The PDK used here is ASAP7 with modified .lib files: the timing, capacitance and power values were changed, while the .lef, .gds and wire RC files are unchanged. All results below are for the modified .lib, and differ from what the original PDK gives.

### config.mk
export PLATFORM = asap7
export DESIGN_NAME = mul_div_controller
export DESIGN_NICKNAME = d
export VERILOG_FILES = /design/src/rtl/mul_div_controller.sv
export SDC_FILE = /design/constraint.sdc
export NUM_CORES = 2
export LEC_CHECK = 0
export ABC_CLOCK_PERIOD_IN_PS = 690
export BC_NLDM_LIB_FILES = /design/modified/asap7sc7p5t_AO_RVT_FF_nldm_211120.lib /design/modified/asap7sc7p5t_INVBUF_RVT_FF_nldm_220122.lib /design/modified/asap7sc7p5t_OA_RVT_FF_nldm_211120.lib /design/modified/asap7sc7p5t_SIMPLE_RVT_FF_nldm_211120.lib /design/modified/asap7sc7p5t_SEQ_RVT_FF_nldm_220123.lib
export BUFFER_PORTS_ARGS = -buffer_cell BUFx3_ASAP7_75t_R
export CAP_MARGIN = 20
export CORE_MARGIN = 0.5
export CORE_UTILIZATION = 55
export CORNER = BC
export DETAILED_ROUTE_END_ITERATION = 16
export PLACE_DENSITY = 0.77
export RECOVER_POWER = 100
export SKIP_LAST_GASP = 1
export SYNTH_ARGS = -nofsm -noshare
export SYNTH_HDL_FRONTEND = slang
export SYNTH_SLANG_ARGS = --single-unit
### constraint.sdc
# times in ps, capacitances in fF
create_clock -name clock -period 690 [get_ports clock]
set_clock_uncertainty 15 [all_clocks]
set_input_delay 138 -clock clock [delete_from_list [all_inputs] [get_ports clock]]
set_output_delay 138 -clock clock [all_outputs]
set_load 2 [all_outputs]
### src/rtl/mul_div_controller.sv
// Multi-cycle mul/div sequencer owning HI/LO: multiply commits MUL_LATENCY edges after accept, divide 33.
// One operation in flight; request_ready (state == IDLE) is the only backpressure, flush cancels work.
module mul_div_controller #(
  parameter int CPU_DATA_WIDTH = 32,
  parameter int MUL_LATENCY    = 2
) (
  input  logic                      clock,
  input  logic                      reset_n,
  input  logic                      request_valid,
  output logic                      request_ready,
  input  logic                      request_is_divide,
  input  logic                      request_signed,
  input  logic [CPU_DATA_WIDTH-1:0] source1,
  input  logic [CPU_DATA_WIDTH-1:0] source2,
  input  logic                      flush,
  input  logic                      hi_lo_write_valid,
  input  logic                      write_high,
  input  logic [CPU_DATA_WIDTH-1:0] write_value,
  output logic                      busy,
  output logic                      done,
  output logic [CPU_DATA_WIDTH-1:0] high_value,
  output logic [CPU_DATA_WIDTH-1:0] low_value
);

  localparam int W   = CPU_DATA_WIDTH;
  localparam int DCW = $clog2(W + 1);
  localparam int MCW = $clog2(MUL_LATENCY + 1);

  typedef enum logic [1:0] {IDLE, MUL, DIV} state_t;

  state_t           state, state_nxt;
  logic             accept, commit;
  logic [W-1:0]     op_a, op_b, rem_q, hi_q, lo_q;
  logic             is_signed, neg_quo, neg_rem, done_q;
  logic [MCW-1:0]   mul_cnt;
  logic [DCW-1:0]   div_cnt;

  logic [2*W-1:0]   ext_a, ext_b, product;
  logic [W:0]       rem_shift, trial;
  logic             quo_bit;
  logic [W-1:0]     rem_next, abs_a, abs_b, commit_hi, commit_lo;

  assign request_ready = (state == IDLE);
  assign busy          = (state != IDLE);
  assign done          = done_q;
  assign high_value    = hi_q;
  assign low_value     = lo_q;

  always_ff @(posedge clock) begin
    if (!reset_n) state <= IDLE;
    else          state <= state_nxt;
  end

  always_comb begin
    state_nxt = state;
    accept    = 1'b0;
    commit    = 1'b0;
    case (state)
      IDLE: begin
        if (request_valid && !flush) begin
          accept    = 1'b1;
          state_nxt = request_is_divide ? DIV : MUL;
        end
      end
      MUL: begin
        if (flush) begin
          state_nxt = IDLE;
        end else if (mul_cnt == MCW'(MUL_LATENCY)) begin
          commit    = 1'b1;
          state_nxt = IDLE;
        end
      end
      DIV: begin
        if (flush) begin
          state_nxt = IDLE;
        end else if (div_cnt == DCW'(W)) begin
          commit    = 1'b1;
          state_nxt = IDLE;
        end
      end
      default: state_nxt = IDLE;
    endcase
  end

  // Low half of a 2W x 2W product of extended operands is the exact signed/unsigned result.
  always_comb begin
    ext_a   = is_signed ? {{W{op_a[W-1]}}, op_a} : {{W{1'b0}}, op_a};
    ext_b   = is_signed ? {{W{op_b[W-1]}}, op_b} : {{W{1'b0}}, op_b};
    product = ext_a * ext_b;
  end

  // Restoring step: op_a shifts dividend bits out MSB-first and quotient bits in.
  always_comb begin
    rem_shift = {rem_q, op_a[W-1]};
    trial     = rem_shift - {1'b0, op_b};
    quo_bit   = !trial[W];
    rem_next  = quo_bit ? trial[W-1:0] : rem_shift[W-1:0];
    abs_a     = (request_signed && source1[W-1]) ? -source1 : source1;
    abs_b     = (request_signed && source2[W-1]) ? -source2 : source2;
  end

  always_comb begin
    commit_hi = product[2*W-1:W];
    commit_lo = product[W-1:0];
    if (state == DIV) begin
      commit_hi = neg_rem ? -rem_q : rem_q;
      commit_lo = neg_quo ? -op_a  : op_a;
    end
  end

  always_ff @(posedge clock) begin
    if (!reset_n) begin
      op_a      <= '0;
      op_b      <= '0;
      rem_q     <= '0;
      hi_q      <= '0;
      lo_q      <= '0;
      is_signed <= 1'b0;
      neg_quo   <= 1'b0;
      neg_rem   <= 1'b0;
      done_q    <= 1'b0;
      mul_cnt   <= '0;
      div_cnt   <= '0;
    end else begin
      done_q <= commit;
      if (accept) begin
        is_signed <= request_signed;
        mul_cnt   <= MCW'(1);
        div_cnt   <= '0;
        rem_q     <= '0;
        neg_quo   <= request_signed && (source1[W-1] ^ source2[W-1]);
        neg_rem   <= request_signed && source1[W-1];
        op_a      <= request_is_divide ? abs_a : source1;
        op_b      <= request_is_divide ? abs_b : source2;
      end else if (state == MUL && mul_cnt != MCW'(MUL_LATENCY)) begin
        mul_cnt <= mul_cnt + MCW'(1);
      end else if (state == DIV && div_cnt != DCW'(W)) begin
        op_a    <= {op_a[W-2:0], quo_bit};
        rem_q   <= rem_next;
        div_cnt <= div_cnt + DCW'(1);
      end
      if (commit) begin
        hi_q <= commit_hi;
        lo_q <= commit_lo;
      end
      // Direct mthi/mtlo overrides a same-edge commit for its own target only.
      if (hi_lo_write_valid) begin
        if (write_high) hi_q <= write_value;
        else            lo_q <= write_value;
      end
    end
  end

endmodule
### asap7_excerpts/config.mk
# From asap7/config.mk (excerpt)
# The design's config.mk overrides what is set with ?=.
export DONT_USE_CELLS          = *x1p*_ASAP7* *xp*_ASAP7*
export DONT_USE_CELLS          += SDF* ICG*
export PLACE_DENSITY ?= 0.60
export MIN_ROUTING_LAYER       ?= M2
export MIN_CLK_ROUTING_LAYER   ?= M4
export MAX_ROUTING_LAYER       ?= M7
### asap7_excerpts/tech.lef
# From asap7/lef/asap7_tech_1x_201209.lef (excerpt)
LAYER M1
  TYPE ROUTING ;
  DIRECTION VERTICAL ;
  PITCH 0.036 ;
  WIDTH 0.018 ;
END M1
LAYER M2
  TYPE ROUTING ;
  DIRECTION HORIZONTAL ;
  WIDTH 0.018 ;
  PITCH 0.045 0.036 ;
END M2
LAYER M3
  TYPE ROUTING ;
  DIRECTION VERTICAL ;
  PITCH 0.036 ;
  WIDTH 0.018 ;
END M3
LAYER M4
  TYPE ROUTING ;
  DIRECTION HORIZONTAL ;
  PITCH 0.048 ;
  WIDTH 0.024 ;
END M4
LAYER M5
  TYPE ROUTING ;
  DIRECTION VERTICAL ;
  PITCH 0.048 ;
  WIDTH 0.024 ;
END M5
LAYER M6
  TYPE ROUTING ;
  DIRECTION HORIZONTAL ;
  PITCH 0.064 ;
  WIDTH 0.032 ;
END M6
LAYER M7
  TYPE ROUTING ;
  DIRECTION VERTICAL ;
  PITCH 0.064 ;
  WIDTH 0.032 ;
  TYPE ROUTING ;
  DIRECTION VERTICAL ;
END M7
# From asap7/lef/asap7sc7p5t_28_R_1x_220121a.lef (excerpt)
SITE asap7sc7p5t
  CLASS CORE ;
  SIZE 0.054 BY 0.270 ;
END asap7sc7p5t
### asap7_excerpts/setRC.tcl
# From asap7/setRC.tcl (excerpt)
# Resistance in kohm and capacitance in fF, per um of wire. Final timing uses extracted values instead.
set_layer_rc -layer M2 -resistance 4.62311E-02 -capacitance 1.84542E-01
set_layer_rc -layer M3 -resistance 3.63251E-02 -capacitance 1.53955E-01
set_layer_rc -layer M4 -resistance 2.03083E-02 -capacitance 1.89434E-01
set_layer_rc -layer M5 -resistance 1.93005E-02 -capacitance 1.71593E-01
set_layer_rc -layer M6 -resistance 1.18619E-02 -capacitance 1.76146E-01
set_layer_rc -layer M7 -resistance 1.25311E-02 -capacitance 1.47030E-01
set_wire_rc -signal -resistance 3.23151E-02 -capacitance 1.73323E-01
set_wire_rc -clock -resistance 5.13971E-02 -capacitance 1.44549E-01
### asap7_excerpts/modified/cells.lib
/* modified .lib (not the original values) */
/* Excerpt of the modified library that the flow read. It holds, for a selection of cell families,
   the type with the most total area after synthesis. It also covers part of the worst setup path
   after layout. Delay tables are given for some arcs of that path, cut to the rows and columns near
   its slews and loads. Where several tables fit an arc's edges, the slowest sets its delay; tables
   that set no delay on this path are left out. Further tables are examples, with their first few
   index points only. Units and nominal conditions, the same in each file, are given once.
   Everything else is left out. */
/* /design/modified/asap7sc7p5t_AO_RVT_FF_nldm_211120.lib (modified) */
library (asap7sc7p5t_AO_RVT_FF_nldm_211120) {
  delay_model : table_lookup;
  capacitive_load_unit (1,ff);
  leakage_power_unit : "1pW";
  time_unit : "1ps";
  voltage_unit : "1V";
  nom_voltage : 0.77;
  lu_table_template (delay_template_7x7_x1) {
    variable_1 : input_net_transition;
    variable_2 : total_output_net_capacitance;
  }
  cell (AO21x1_ASAP7_75t_R) {
    area : 0.08748;
    leakage_power () {
      value : 122.202;
    }
    pin (Y) {
      direction : output;
      function : "(A1 * A2) + (B)";
      timing () {
        related_pin : "B";
        timing_sense : positive_unate;
        timing_type : combinational;
        when : "(!A1 * A2)";
        cell_fall (delay_template_7x7_x1) {
          index_1 ("20, 40");
          index_2 ("0.72, 1.44");
          values ( \
            "10.186, 11.4216", \
            "11.9921, 13.2749" \
          );
        }
      }
    }
    pin (A1) {
      direction : input;
      capacitance : 0.564207;
      rise_capacitance : 0.564207;
      fall_capacitance : 0.556553;
    }
    pin (A2) {
      direction : input;
      capacitance : 0.577097;
      rise_capacitance : 0.577097;
      fall_capacitance : 0.576941;
    }
    pin (B) {
      direction : input;
      capacitance : 0.577361;
      rise_capacitance : 0.570404;
      fall_capacitance : 0.577361;
    }
  }
}
/* /design/modified/asap7sc7p5t_INVBUF_RVT_FF_nldm_220122.lib (modified) */
library (asap7sc7p5t_INVBUF_RVT_FF_nldm_211120) {
  lu_table_template (delay_template_7x7_x1) {
    variable_1 : input_net_transition;
    variable_2 : total_output_net_capacitance;
  }
  power_lut_template (power_template_7x7_x1) {
    variable_1 : input_transition_time;
    variable_2 : total_output_net_capacitance;
  }
  cell (BUFx2_ASAP7_75t_R) {
    area : 0.0729;
    leakage_power () {
      value : 140.905;
    }
    pin (Y) {
      direction : output;
      function : "A";
    }
    pin (A) {
      direction : input;
      capacitance : 0.536649;
      rise_capacitance : 0.536649;
      fall_capacitance : 0.536337;
    }
  }
  cell (BUFx6f_ASAP7_75t_R) {
    area : 0.1458;
    pin (Y) {
      direction : output;
      function : "A";
      timing () {
        related_pin : "A";
        timing_sense : positive_unate;
        timing_type : combinational;
        cell_fall (delay_template_7x7_x1) {
          index_1 ("5, 10, 20, 40");
          index_2 ("5.76, 11.52, 23.04, 46.08, 92.16, 184.32");
          values ( \
            "10.5015, 12.6666, 16.5075, 23.811, 38.2115, 66.9414", \
            "11.8374, 14.0186, 17.8517, 25.1544, 39.5552, 68.2822", \
            "14.2869, 16.4281, 20.2591, 27.5811, 41.9835, 70.7167", \
            "17.8461, 20.0865, 24.0002, 31.3478, 45.748, 74.4313" \
          );
        }
      }
    }
    pin (A) {
      direction : input;
      capacitance : 1.23984;
      rise_capacitance : 1.23984;
      fall_capacitance : 1.23655;
    }
  }
  cell (INVx1_ASAP7_75t_R) {
    area : 0.04374;
    leakage_power () {
      value : 31.3116;
    }
    pin (Y) {
      direction : output;
      function : "!A";
      timing () {
        related_pin : "A";
        timing_sense : negative_unate;
        timing_type : combinational;
        cell_fall (delay_template_7x7_x1) {
          index_1 ("5, 10, 20");
          index_2 ("1.44, 2.88");
          values ( \
            "4.08243, 6.22678", \
            "5.07949, 7.27661", \
            "6.50253, 9.1897" \
          );
        }
      }
      internal_power () {
        related_pin : "A";
        rise_power (power_template_7x7_x1) {
          index_1 ("5, 10, 20");
          index_2 ("0.72, 1.44");
          values ( \
            "0.143625, 0.14792", \
            "0.138286, 0.140871", \
            "0.140151, 0.141161" \
          );
        }
      }
    }
    pin (A) {
      direction : input;
      capacitance : 0.560647;
      rise_capacitance : 0.560616;
      fall_capacitance : 0.560647;
    }
  }
}
/* /design/modified/asap7sc7p5t_OA_RVT_FF_nldm_211120.lib (modified) */
library (asap7sc7p5t_OA_RVT_FF_nldm_211120) {
  lu_table_template (delay_template_7x7_x1) {
    variable_1 : input_net_transition;
    variable_2 : total_output_net_capacitance;
  }
  cell (OA211x2_ASAP7_75t_R) {
    area : 0.11664;
    leakage_power () {
      value : 152.719;
    }
    pin (Y) {
      direction : output;
      function : "(A1 * B * C) + (A2 * B * C)";
      timing () {
        related_pin : "A1";
        timing_sense : positive_unate;
        timing_type : combinational;
        cell_rise (delay_template_7x7_x1) {
          index_1 ("5, 10");
          index_2 ("1.44, 2.88, 5.76");
          values ( \
            "13.7449, 15.7929, 19.1754", \
            "14.7529, 16.7329, 20.1317" \
          );
        }
      }
    }
    pin (A1) {
      direction : input;
      capacitance : 0.432933;
      rise_capacitance : 0.429311;
      fall_capacitance : 0.432933;
    }
    pin (A2) {
      direction : input;
      capacitance : 0.456335;
      rise_capacitance : 0.456054;
      fall_capacitance : 0.456335;
    }
    pin (B) {
      direction : input;
      capacitance : 0.349614;
      rise_capacitance : 0.349614;
      fall_capacitance : 0.344233;
    }
    pin (C) {
      direction : input;
      capacitance : 0.357809;
      rise_capacitance : 0.357809;
      fall_capacitance : 0.351314;
    }
  }
}
/* /design/modified/asap7sc7p5t_SIMPLE_RVT_FF_nldm_211120.lib (modified) */
library (asap7sc7p5t_SIMPLE_RVT_FF_nldm_250407) {
  lu_table_template (delay_template_7x7) {
    variable_1 : input_net_transition;
    variable_2 : total_output_net_capacitance;
  }
  power_lut_template (power_template_7x7) {
    variable_1 : input_transition_time;
    variable_2 : total_output_net_capacitance;
  }
  cell (AND2x2_ASAP7_75t_R) {
    area : 0.08748;
    cell_leakage_power : 121.548;
    leakage_power () {
      value : 121.548;
    }
    pin (Y) {
      direction : output;
      function : "(A * B)";
    }
    pin (A) {
      direction : input;
      capacitance : 0.390214;
      rise_capacitance : 0.390214;
      fall_capacitance : 0.382423;
    }
    pin (B) {
      direction : input;
      capacitance : 0.398138;
      rise_capacitance : 0.397536;
      fall_capacitance : 0.398138;
    }
  }
  cell (AND3x1_ASAP7_75t_R) {
    area : 0.08748;
    pin (Y) {
      direction : output;
      function : "(A * B * C)";
      timing () {
        related_pin : "C";
        timing_sense : positive_unate;
        timing_type : combinational;
        cell_rise (delay_template_7x7) {
          index_1 ("5, 10, 20");
          index_2 ("0.72, 1.44, 2.88");
          values ( \
            "11.6514, 13.4228, 16.4502", \
            "12.1067, 13.8749, 16.9041", \
            "12.9218, 14.6959, 17.7332" \
          );
        }
      }
    }
    pin (A) {
      direction : input;
      capacitance : 0.450792;
      rise_capacitance : 0.450171;
      fall_capacitance : 0.450792;
    }
    pin (B) {
      direction : input;
      capacitance : 0.422588;
      rise_capacitance : 0.422588;
      fall_capacitance : 0.41488;
    }
    pin (C) {
      direction : input;
      capacitance : 0.445338;
      rise_capacitance : 0.445338;
      fall_capacitance : 0.4371;
    }
  }
  cell (FAx1_ASAP7_75t_R) {
    area : 0.20412;
    cell_leakage_power : 180.333;
    leakage_power () {
      value : 180.333;
    }
    pin (CON) {
      direction : output;
      function : "(!A * !B) + (!A * !CI) + (!B * !CI)";
      timing () {
        related_pin : "B";
        timing_sense : negative_unate;
        timing_type : combinational;
        when : "(A * !CI)";
        cell_fall (delay_template_7x7) {
          index_1 ("5, 10");
          index_2 ("2.88, 5.76");
          values ( \
            "15.184, 23.5178", \
            "16.2292, 24.5872" \
          );
        }
      }
      internal_power () {
        related_pin : "CI";
        rise_power (power_template_7x7) {
          index_1 ("5, 10");
          index_2 ("0.72, 1.44, 2.88");
          values ( \
            "0.451037, 0.454143, 0.456431", \
            "0.444399, 0.44927, 0.453478" \
          );
        }
      }
    }
    pin (SN) {
      direction : output;
      function : "(A * B * !CI) + (A * !B * CI) + (!A * B * CI) + (!A * !B * !CI)";
    }
    pin (A) {
      direction : input;
      capacitance : 2.06371;
      rise_capacitance : 2.06371;
      fall_capacitance : 2.06181;
    }
    pin (B) {
      direction : input;
      capacitance : 2.2644;
      rise_capacitance : 2.2611;
      fall_capacitance : 2.2644;
    }
    pin (CI) {
      direction : input;
      capacitance : 1.6678;
      rise_capacitance : 1.66553;
      fall_capacitance : 1.6678;
    }
  }
  cell (NAND2x1_ASAP7_75t_R) {
    area : 0.08748;
    cell_leakage_power : 62.7996;
    leakage_power () {
      value : 62.7996;
    }
    pin (Y) {
      direction : output;
      function : "(!A) + (!B)";
      timing () {
        related_pin : "B";
        timing_sense : negative_unate;
        timing_type : combinational;
        cell_rise (delay_template_7x7) {
          index_1 ("5, 10, 20");
          index_2 ("0.72, 1.44");
          values ( \
            "4.7968, 6.40031", \
            "6.00898, 7.63562", \
            "7.73557, 9.8868" \
          );
        }
      }
    }
    pin (A) {
      direction : input;
      capacitance : 0.960292;
      rise_capacitance : 0.960292;
      fall_capacitance : 0.930326;
    }
    pin (B) {
      direction : input;
      capacitance : 0.961689;
      rise_capacitance : 0.960257;
      fall_capacitance : 0.961689;
    }
  }
  cell (NOR2x1_ASAP7_75t_R) {
    area : 0.08748;
    cell_leakage_power : 54.5888;
    leakage_power () {
      value : 54.5888;
    }
    pin (Y) {
      direction : output;
      function : "(!A * !B)";
      timing () {
        related_pin : "A";
        timing_sense : negative_unate;
        timing_type : combinational;
        cell_rise (delay_template_7x7) {
          index_1 ("5, 10, 20");
          index_2 ("0.72, 1.44");
          values ( \
            "4.05001, 5.1776", \
            "4.77748, 5.94106", \
            "5.7147, 7.10201" \
          );
        }
      }
    }
    pin (A) {
      direction : input;
      capacitance : 0.882446;
      rise_capacitance : 0.852728;
      fall_capacitance : 0.882446;
    }
    pin (B) {
      direction : input;
      capacitance : 0.894394;
      rise_capacitance : 0.894394;
      fall_capacitance : 0.892806;
    }
  }
  cell (OR3x1_ASAP7_75t_R) {
    area : 0.08748;
    cell_leakage_power : 82.2716;
    leakage_power () {
      value : 82.2716;
    }
    pin (Y) {
      direction : output;
      function : "(A) + (B) + (C)";
      timing () {
        related_pin : "A";
        timing_sense : positive_unate;
        timing_type : combinational;
        cell_fall (delay_template_7x7) {
          index_1 ("20, 40, 80");
          index_2 ("0.72, 1.44, 2.88, 5.76");
          values ( \
            "18.9879, 21.1833, 24.8467, 31.205", \
            "22.8186, 25.0883, 28.8461, 35.3333", \
            "28.5141, 30.8298, 34.6143, 41.1273" \
          );
        }
      }
    }
    pin (A) {
      direction : input;
      capacitance : 0.666769;
      rise_capacitance : 0.666769;
      fall_capacitance : 0.665516;
    }
    pin (B) {
      direction : input;
      capacitance : 0.625451;
      rise_capacitance : 0.613489;
      fall_capacitance : 0.625451;
    }
    pin (C) {
      direction : input;
      capacitance : 0.659193;
      rise_capacitance : 0.645826;
      fall_capacitance : 0.659193;
    }
  }
  cell (XNOR2x2_ASAP7_75t_R) {
    area : 0.16038;
    cell_leakage_power : 259.333;
    leakage_power () {
      value : 259.333;
    }
    pin (Y) {
      direction : output;
      function : "(A * B) + (!A * !B)";
      timing () {
        related_pin : "A";
        timing_sense : negative_unate;
        timing_type : combinational;
        when : "!B";
        cell_fall (delay_template_7x7) {
          index_1 ("5, 10");
          index_2 ("1.44, 2.88, 5.76");
          values ( \
            "18.0503, 19.9582, 23.1035", \
            "19.1257, 21.0324, 24.1748" \
          );
        }
      }
      internal_power () {
        related_pin : "B";
        rise_power (power_template_7x7) {
          index_1 ("5, 10, 20");
          index_2 ("1.44, 2.88, 5.76");
          values ( \
            "1.16595, 1.18435, 1.19996", \
            "1.15481, 1.17211, 1.18868", \
            "1.14806, 1.1657, 1.18243" \
          );
        }
      }
    }
    pin (A) {
      direction : input;
      capacitance : 1.07142;
      rise_capacitance : 1.06507;
      fall_capacitance : 1.07142;
    }
    pin (B) {
      direction : input;
      capacitance : 1.0042;
      rise_capacitance : 1.0042;
      fall_capacitance : 0.909035;
    }
  }
}
/* /design/modified/asap7sc7p5t_SEQ_RVT_FF_nldm_220123.lib (modified) */
library (asap7sc7p5t_SEQ_RVT_FF_nldm_220123) {
  lu_table_template (delay_template_7x7) {
    variable_1 : input_net_transition;
    variable_2 : total_output_net_capacitance;
  }
  cell (DFFHQNx1_ASAP7_75t_R) {
    area : 0.2916;
    leakage_power () {
      value : 200.428;
    }
    pin (QN) {
      direction : output;
      function : "IQN";
      timing () {
        related_pin : "CLK";
        timing_sense : non_unate;
        timing_type : rising_edge;
        cell_fall (delay_template_7x7) {
          index_1 ("5, 10");
          index_2 ("1.44, 2.88, 5.76");
          values ( \
            "27.5575, 32.0054, 38.8276", \
            "28.7342, 33.1831, 40.0046" \
          );
        }
      }
    }
    pin (CLK) {
      direction : input;
      capacitance : 0.52723;
      rise_capacitance : 0.522623;
      fall_capacitance : 0.52723;
    }
    pin (D) {
      direction : input;
      capacitance : 0.627563;
      rise_capacitance : 0.627563;
      fall_capacitance : 0.625449;
    }
    ff (IQN,IQNN) {
      clocked_on : "CLK";
      next_state : "!D";
    }
  }
}
(results with the modified .lib)
## After elaboration in Yosys (flattened, before gate mapping)

Index checks and enable logic that the tools add are counted.

| word-level totals | value |
|---|---|
| register bits | 174 |
| latch bits | 0 |
| RAM bits | 0 |
| bits in read-only memories | 0 |
| input bits | 104 |
| output and inout port bits | 67 |
| word-level logic and storage cells | 86 |
| memories | 0 |

| cells by class | value |
|---|---|
| add/subtract/negate cells | 7 |
| multiply operators | 1 |
| divide/modulo/power cells | 0 |
| magnitude comparators | 0 |
| equal/unequal tests | 10 |
| shift operators | 0 |
| multiplexer cells | 36 |
| bitwise gates (word level) | 3 |
| reductions and logical operators | 16 |

Operators with widths:

| cell | count |
|---|---|
| $mux W32 | 18 |
| $mux W64 | 2 |
| $neg A32 Y32 | 4 |
| $mul A64 B64 Y64 | 1 |
| $sub A33 B32 Y33 | 1 |
| $mux W2 | 6 |
| $mux W1 | 8 |
| $add A6 B1 Y6 const B | 1 |
| $eq A6 B6 Y1 const B | 1 |
| $logic_and A1 B1 Y1 | 6 |
| $ne A3 B3 Y1 const B | 2 |
| $ne A6 B6 Y1 const B | 1 |
| $pmux W2 S3 | 1 |
| $reduce_bool A2 Y1 | 3 |
| $eq A2 B2 Y1 const B | 2 |
| $ne A2 B2 Y1 const B | 2 |
| $reduce_and A2 Y1 | 2 |
| $reduce_and A3 Y1 | 1 |
| $add A2 B1 Y2 const B | 1 |
| $eq A2 B1 Y1 const B | 1 |
| $logic_not A1 Y1 | 2 |
| $logic_not A2 Y1 | 1 |
| $ne A2 B1 Y1 const B | 1 |
| $not A1 Y1 | 2 |
| other kinds (3) | 3 |

## Longest topological paths before layout

| depth | value |
|---|---|
| depth in word-level cells | 7 |
| depth in mapped cells | 42 |
| depth with buffers taken out | 37 |

## Worst setup path after synthesis

No wires, ideal clock.

| timing path | value |
|---|---|
| path type | register to register |
| start point | register is_signed |
| end point | register hi_q[31] (netlist: high_value[31]) |
| setup time | 11.5 ps |
| arrival time | 702.6 ps |
| data required time | 663.5 ps |
| setup slack | -39.1 ps |
| cell stages (with the launch flop) | 36 |
| buffers on the path | 5 |
| clock period less this slack | 729.1 ps |
| cells stage by stage | DFFHQNx1 -> BUFx2 -> OR2x2 -> BUFx2 -> BUFx2 -> BUFx2 -> BUFx2 -> NOR2x1 -> FAx1 -> XNOR2x2 -> XNOR2x2 -> FAx1 -> FAx1 -> INVx1 -> FAx1 -> FAx1 -> FAx1 -> INVx1 -> FAx1 -> FAx1 -> INVx1 -> FAx1 -> XOR2x2 -> XNOR2x2 -> XNOR2x2 -> XNOR2x2 -> XNOR2x2 -> XNOR2x2 -> XNOR2x2 -> XNOR2x2 -> XNOR2x2 -> XNOR2x2 -> XNOR2x2 -> XNOR2x2 -> AO21x1 -> AND3x1 |

| on the way | value |
|---|---|
| word-level cells in the longest chain between the ends | 6 |
| elaborated cells between the ends (all ways) | 7 |

RTL lines:

| what | line | RTL |
|---|---|---|
| from (decl) | 34 | `logic is_signed, neg_quo, neg_rem, done_q;` |
| from (signal assigned) | 127 | `is_signed <= request_signed;` |
| $mux W64, on equally long branches | 87, 88 |  |
| $mul A64 B64 Y64 (*) | 89 | `product = ext_a * ext_b;` |
| $mux W32 (*) | 105 | `if (state == DIV) begin` |
| $mux W32 (*) | 142 | `if (commit) begin` |
| $mux W32 | 148 | `if (write_high) hi_q <= write_value;` |
| $mux W32 (*) | 147 | `if (hi_lo_write_valid) begin` |
| to (signal assigned) | 143 | `hi_q <= commit_hi;` |
| to (signal assigned) | 148 |  |
| to (decl) | 33 | `logic [W-1:0] op_a, op_b, rem_q, hi_q, lo_q;` |

Mark *: on every way between the ends. The rest lies on a longest branch, timed or not.
A chain may end at the register's enable or synchronous reset.

## Worst setup path in the final report

Ends and elaborated chain as after synthesis.

## The excerpt's cells in the synthesized netlist

Instances and area:

| cell type | count | area (um2) |
|---|---|---|
| FAx1 | 1,243 | 253.721 |
| INVx1 | 2,340 | 102.352 |
| XNOR2x2 | 574 | 92.058 |
| NOR2x1 | 1,039 | 90.892 |
| DFFHQNx1 | 174 | 50.738 |
| BUFx2 | 542 | 39.512 |
| OA211x2 | 202 | 23.561 |
| OR3x1 | 217 | 18.983 |
| NAND2x1 | 197 | 17.234 |
| AO21x1 | 196 | 17.146 |
| AND2x2 | 195 | 17.059 |
| AND3x1 | 133 | 11.635 |
| BUFx6f | 1 | 0.146 |
| other types (32) | 1,033 | 128.202 |
| all cells | 8,086 | 863.238 |

## Slew, load and delay along the final worst setup path

Loads are pin plus wire capacitance. Wire resistance can move a delay away from a plain table lookup.

| start of the path | value |
|---|---|
| path type | register to register |
| launch clock arrival | 47.3 ps |

Arc by arc:

| cell type | arc | edge in and out | input wire delay (ps) | input slew (ps) | load capacitance (fF) | arc delay (ps) | output arrival (ps) |
|---|---|---|---|---|---|---|---|
| DFFHQNx1 | CLK -> QN | rise -> fall | 0.0 | 9.9 | 3.12 | 33.6 | 80.9 |
| BUFx6f | A -> Y | fall -> fall | 0.2 | 20.3 | 12.01 | 14.4 | 95.5 |
| BUFx6f | A -> Y | fall -> fall | 2.8 | 15.0 | 50.04 | 17.5 | 115.8 |
| OR3x1 | A -> Y | fall -> fall | 19.5 | 72.0 | 2.59 | 32.6 | 167.8 |
| FAx1 | CI -> CON | fall -> rise | 0.3 | 16.7 | 1.95 | 16.9 | 185.0 |
| BUFx3 | A -> Y | rise -> rise | 0.1 | 27.0 | 3.05 | 14.9 | 199.9 |
| FAx1 | B -> CON | rise -> fall | 0.3 | 8.0 | 3.92 | 18.7 | 219.0 |
| AO21x1 | B -> Y | fall -> fall | 0.2 | 32.7 | 1.05 | 11.9 | 231.0 |
| NAND2x1 | B -> Y | fall -> rise | 0.1 | 5.2 | 1.13 | 5.7 | 236.8 |
| XNOR2x2 | B -> Y | rise -> fall | 0.1 | 9.7 | 2.16 | 19.9 | 256.8 |
| FAx1 | A -> CON | fall -> rise | 0.2 | 8.0 | 0.62 | 10.3 | 267.3 |
| INVx1 | A -> Y | rise -> fall | 0.0 | 19.0 | 2.19 | 7.6 | 274.9 |
| (+12 left out) | n/a | n/a | n/a | n/a | n/a | n/a | n/a |
| XNOR2x2 | A -> Y | fall -> rise | 0.1 | 5.8 | 1.30 | 15.3 | 535.6 |
| XNOR2x2 | A -> Y | rise -> fall | 0.1 | 6.2 | 1.18 | 17.9 | 553.6 |
| XNOR2x2 | B -> Y | fall -> rise | 0.1 | 5.8 | 1.22 | 14.9 | 568.6 |
| XNOR2x2 | B -> Y | rise -> fall | 0.1 | 6.0 | 1.40 | 18.3 | 587.0 |
| XNOR2x2 | A -> Y | fall -> rise | 0.2 | 6.3 | 1.10 | 15.1 | 602.3 |
| XNOR2x2 | B -> Y | rise -> fall | 0.1 | 5.8 | 1.12 | 17.9 | 620.3 |
| XNOR2x2 | A -> Y | fall -> rise | 0.1 | 5.7 | 1.22 | 15.2 | 635.5 |
| XNOR2x2 | B -> Y | rise -> rise | 0.1 | 6.1 | 1.16 | 14.9 | 650.5 |
| XNOR2x2 | B -> Y | rise -> fall | 0.1 | 6.1 | 2.35 | 19.4 | 670.0 |
| XNOR2x2 | B -> Y | fall -> rise | 0.6 | 8.6 | 0.69 | 14.9 | 685.5 |
| AO21x1 | A2 -> Y | rise -> rise | 0.1 | 4.9 | 0.57 | 6.6 | 692.2 |
| AND3x1 | C -> Y | rise -> rise | 0.0 | 4.6 | 0.88 | 12.0 | 704.2 |

| at the end point | value |
|---|---|
| arrival time | 704.3 ps |
| data required time | 719.2 ps |
| setup slack | 14.9 ps |

(results with the modified .lib)
==> impl_results.html <==
<table>
<tr><th>Metric</th><th>Value</th></tr>
<tr><th colspan="2">Drt</th></tr>
<tr><td>Final antenna-violating net count</td><td>0</td></tr>
<tr><td>Final wirelength</td><td>24.1 mm</td></tr>
<tr><td>Number of remaining DRC errors</td><td>0</td></tr>
<tr><td>Starting DRC count in detailed routing</td><td>approximately 1700</td></tr>
<tr><td>Per-cell via count in the routed design</td><td>7.70</td></tr>
<tr><td>First-pass iteration count of the detailed router</td><td>8</td></tr>
<tr><td>Drt wl/cell</td><td>2.90 um</td></tr>
<tr><td>Vias</td><td>around 64000</td></tr>
<tr><th colspan="2">Logic synthesis</th></tr>
<tr><td>Most repeated cell in the gate-level netlist after synthesis</td><td>INVx1_ASAP7_75t_R</td></tr>
<tr><td>Seq/Total Area, Yosys</td><td>under 10%</td></tr>
<tr><td>Number of distinct library cells after synthesis</td><td>45</td></tr>
<tr><td>Yosys warnings</td><td>1</td></tr>
<tr><td>Cell type with the largest total area after synthesis</td><td>FAx1_ASAP7_75t_R</td></tr>
<tr><td>Gate Count Post-Synth</td><td>8086</td></tr>
<tr><td>Synth top area cells</td><td>FAx1_ASAP7_75t_R 29%, INVx1_ASAP7_75t_R 12%, XNOR2x2_ASAP7_75t_R 11%</td></tr>
<tr><td>Share of the synthesized area in the top cell type</td><td>29.4%</td></tr>
<tr><td>Most used flip-flop cell after synthesis</td><td>DFFHQNx1_ASAP7_75t_R</td></tr>
<tr><td>Cell Area, Synth</td><td>863 um^2</td></tr>
<tr><td>Fraction of synthesis flops using an asynchronous set or reset pin</td><td>0%</td></tr>
<tr><td>Ranking of synthesized cells by instance count</td><td>2340 x INVx1_ASAP7_75t_R, 1243 x FAx1_ASAP7_75t_R, 1039 x NOR2x1_ASAP7_75t_R</td></tr>
<tr><td>Flip-flop and latch count after synthesis</td><td>174</td></tr>
<tr><td>Avg Inst Size Synth</td><td>0.107 um^2</td></tr>
<tr><td>Synthesized netlist net count</td><td>9433</td></tr>
<tr><th colspan="2">Timing</th></tr>
<tr><td>Setup Viol. Count Final</td><td>0</td></tr>
<tr><td>Min Tclk post-route</td><td>675 ps</td></tr>
<tr><td>Hold violation total from the final report</td><td>0</td></tr>
<tr><td>Share of the cycle needed by the critical path after routing</td><td>97.8%</td></tr>
<tr><td>Fmax</td><td>1.48 GHz</td></tr>
<tr><td>Transition time at the pin with the least slew margin</td><td>roughly 220 ps</td></tr>
<tr><td>Worst-case headroom to the max-slew limit</td><td>31.2%</td></tr>
<tr><td>Post-Route Setup TNS</td><td>0 ps</td></tr>
<tr><td>Final slew viol count</td><td>0</td></tr>
<tr><th colspan="2">Power</th></tr>
<tr><td>Cell Pwr Density</td><td>~3100 nW/um^2</td></tr>
<tr><td>Overall Power</td><td>2720 uW</td></tr>
<tr><td>Standby leakage power</td><td>0.904 uW</td></tr>
<tr><td>Peak supply drop</td><td>approximately 3.5 mV</td></tr>
<tr><th colspan="2">Global route</th></tr>
<tr><td>Global Route Usage Sum</td><td>17.7%</td></tr>
<tr><td>Vias in the first global route</td><td>60124</td></tr>
<tr><td>Remaining global-route overflow</td><td>0</td></tr>
<tr><td>Maximum number of pins on one net before global-route repair</td><td>91</td></tr>
<tr><td>First-pass GRT wire length</td><td>35.7 mm</td></tr>
<tr><th colspan="2">Critical path</th></tr>
<tr><td>Cell seen most often among critical-path stages</td><td>XNOR2x2_ASAP7_75t_R</td></tr>
<tr><td>Buffers &amp; Inverters on Critical Path</td><td>5</td></tr>
<tr><td>Crit Path Category</td><td>register to register</td></tr>
<tr><td>Slowest cell on the critical path</td><td>FAx1_ASAP7_75t_R</td></tr>
<tr><td>Crit-path leading delay family</td><td>XOR/XNOR gates</td></tr>
<tr><td>Flop-to-flop setup slack</td><td>15 ps</td></tr>
<tr><td>Critical path data arrival time</td><td>704 ps</td></tr>
<tr><td>Largest incremental delay on the critical path</td><td>39 ps</td></tr>
<tr><td>Startpoint of the lowest-slack register-to-register path</td><td>is_signed$_SDFFE_PN0P_</td></tr>
<tr><td>Capture instance of the worst register-to-register path</td><td>high_value[31]$_SDFF_PN0_</td></tr>
<tr><td>CP Capture Type</td><td>register</td></tr>
<tr><td>Path depth of the worst reg2reg path</td><td>34</td></tr>
<tr><td>Maximum fanout along the worst path</td><td>48</td></tr>
<tr><td>Nature of the critical path startpoint</td><td>register</td></tr>
<tr><td>Worst EP required</td><td>between 700 and 800 ps</td></tr>
<tr><th colspan="2">Cells and area</th></tr>
<tr><td>FF/Latch Area</td><td>about 51 um^2</td></tr>
<tr><td>Share of post-route cells with drive strength above 1</td><td>27.7%</td></tr>
<tr><td>Post-route cell area</td><td>880 um^2</td></tr>
<tr><td>Area Growth Syn to Fin</td><td>2.00%</td></tr>
<tr><td>Antenna cell count</td><td>0</td></tr>
<tr><td>Nets</td><td>9290</td></tr>
<tr><td>Total of fill cells in the finished design</td><td>7925</td></tr>
<tr><td>Multi-input gate area in the final layout</td><td>670 um^2</td></tr>
<tr><th colspan="2">Run status</th></tr>
<tr><td>Run status</td><td>completed</td></tr>
<tr><th colspan="2">Clocking</th></tr>
<tr><td>Clock sink count</td><td>174</td></tr>
<tr><td>Maximum buffer depth of the clock tree</td><td>2</td></tr>
<tr><td>Buffer type at the clock tree root</td><td>BUFx8_ASAP7_75t_R</td></tr>
<tr><td>Cts bufs inserted</td><td>17</td></tr>
<tr><td>Clk Latency, worst-skew pair</td><td>approximately 54 ps</td></tr>
<tr><td>Level count of the clock H-tree</td><td>4</td></tr>
<tr><td>Clock tree from TritonCTS</td><td>done</td></tr>
<tr><td>Clock-pin slew on the worst setup and hold paths</td><td>14 ps</td></tr>
<tr><th colspan="2">Die</th></tr>
<tr><td>X dimension of the die</td><td>40.6 um</td></tr>
<tr><td>Vertical extent of the die</td><td>between 40 and 50 um</td></tr>
<tr><td>Full die area</td><td>1650 um^2</td></tr>
<tr><td>Cell row count</td><td>146</td></tr>
<tr><td>Starting Density</td><td>55.4%</td></tr>
<tr><td>Top-level I/O count</td><td>roughly 170</td></tr>
<tr><td>Core Region</td><td>approximately 1600 um^2</td></tr>
<tr><th colspan="2">Place</th></tr>
<tr><td>Placed cell areas</td><td>870 um^2</td></tr>
<tr><td>Count of port buffers added during placement</td><td>170</td></tr>
<tr><td>Weighted congestion reported at the end of routability-driven placement</td><td>0.704</td></tr>
<tr><td>Half-perimeter wire length of the detailed placement result</td><td>20.1 mm</td></tr>
<tr><th colspan="2">Min path</th></tr>
<tr><td>Worst Hold Class</td><td>register to register</td></tr>
<tr><td>Worst hold stages</td><td>1</td></tr>
<tr><td>Min-Delay Endpoint</td><td>rem_q[14]$_SDFFE_PP0P_</td></tr>
<tr><td>Launch point of the worst hold path</td><td>rem_q[14]$_SDFFE_PP0P_</td></tr>
<tr><th colspan="2">Job</th></tr>
<tr><td>Max-Cap Viols</td><td>0</td></tr>
</table>
==> per-stage QoR <==
stage,instances,worst slack (ps),utilization [%],hold WS (ps)
2_1_floorplan,8086,0.0565,-,14.9
3_3_place_gp,8271,-2.32,55.7,16.6
3_5_place_dp,8274,-14.9,55.8,16.5
4_1_cts,8308,6.07,56.5,16.6
5_1_grt,8322,-0.476,56.5,17.9
6_report,8322,14.9,56.5,17.7
==> flip-flops by register name, indices dropped and copies added (netlist names) <==
signal / count
done: 1
rem_q: 32
neg_quo: 1
op_a: 32
neg_rem: 1
high_value: 32
div_cnt: 6
is_signed: 1
low_value: 32
state: 2
op_b: 32
mul_cnt: 2
==> kinds of logic after synthesis <==
family,Yosys count,synth area share [%]
and+or+nand+nor,2060,21.1
xor gates and xnor gates,788,14.6
AOI/OAI and AO/OA,743,9.61
buffers and inverters,2885,16.5
adders and majority gates,1436,32.3
DFF,174,5.88
==> cell usage in the layout (no fill, tap or decap), drive strengths merged, types with 133 or more instances in the layout <==
| cell type | count |
|---|---|
| OR2 | 216 |
| OA21 | 161 |
| OA211 | 202 |
| DFFHQN | 174 |
| NAND2 | 197 |
| NOR2 | 1039 |
| MAJ | 193 |
| FA | 1243 |
| INV | 2341 |
| AND3 | 133 |
| AO21 | 197 |
| OR3 | 221 |
| AND2 | 195 |
| BUF | 400 |
| XOR2 | 214 |
| XNOR2 | 574 |
==> final cells by class <==
| type | instances | area share (%) |
|---|---|---|
| Multi-Input combinational cell | 5027 | 76.1 |
| Inverter | 2340 | 11.6 |
| Timing Repair Buffer | 383 | 4.05 |
| Tap cell | 366 | 1.21 |
| Sequential cell | 174 | 5.76 |
| Clock inverter | 15 | 0.601 |
| Clock buffer | 17 | 0.603 |
==> timing repair <==
action / 4_1_cts / 5_1_grt
resized for setup: 0 / 2
setup endpoints to repair: 1 / 1
pin swaps: 1 / 12
gates cloned: 0 / 0
hold buffers: 0 / 0
setup buffers: 2 / 13
==> worst max path at each step <==
stage                                 from                        end  slack [ps]  cells past startpoint
floorplan           is_signed$_SDFFE_PN0P_  high_value[31]$_SDFF_PN0_        0.06                     34
global placement     op_a[31]$_SDFFE_PN0P_  high_value[31]$_SDFF_PN0_          -2                     31
detailed placement  is_signed$_SDFFE_PN0P_  high_value[31]$_SDFF_PN0_         -15                     31
CTS                 is_signed$_SDFFE_PN0P_  high_value[31]$_SDFF_PN0_           6                     34
global route        is_signed$_SDFFE_PN0P_  high_value[31]$_SDFF_PN0_        -0.5                     34
finish              is_signed$_SDFFE_PN0P_  high_value[31]$_SDFF_PN0_          15                     34
==> per-layer routing <==
| layer | GRT usage (%) | part of all wire [%] | wire length (um) | vias to the layer above |
|---|---|---|---|---|
| M7 | 0.0801 | 0.070 | 17 | - |
| M6 | 0.121 | 0.21 | 50 | 8 |
| M5 | 5.72 | 5.4 | 1300 | 48 |
| M4 | 8.57 | 20 | 4830 | 874 |
| M3 | 36.1 | 49 | 11900 | 6640 |
| M2 | 36.5 | 25 | 5990 | 36104 |
| M1 | - | - | - | 20391 |
==> power breakdown <==
part	switching, uW	internal (uW)
clock	240	194
sequential	31.2	250
combinational	1220	783
(Power assumes the default switching activity.)
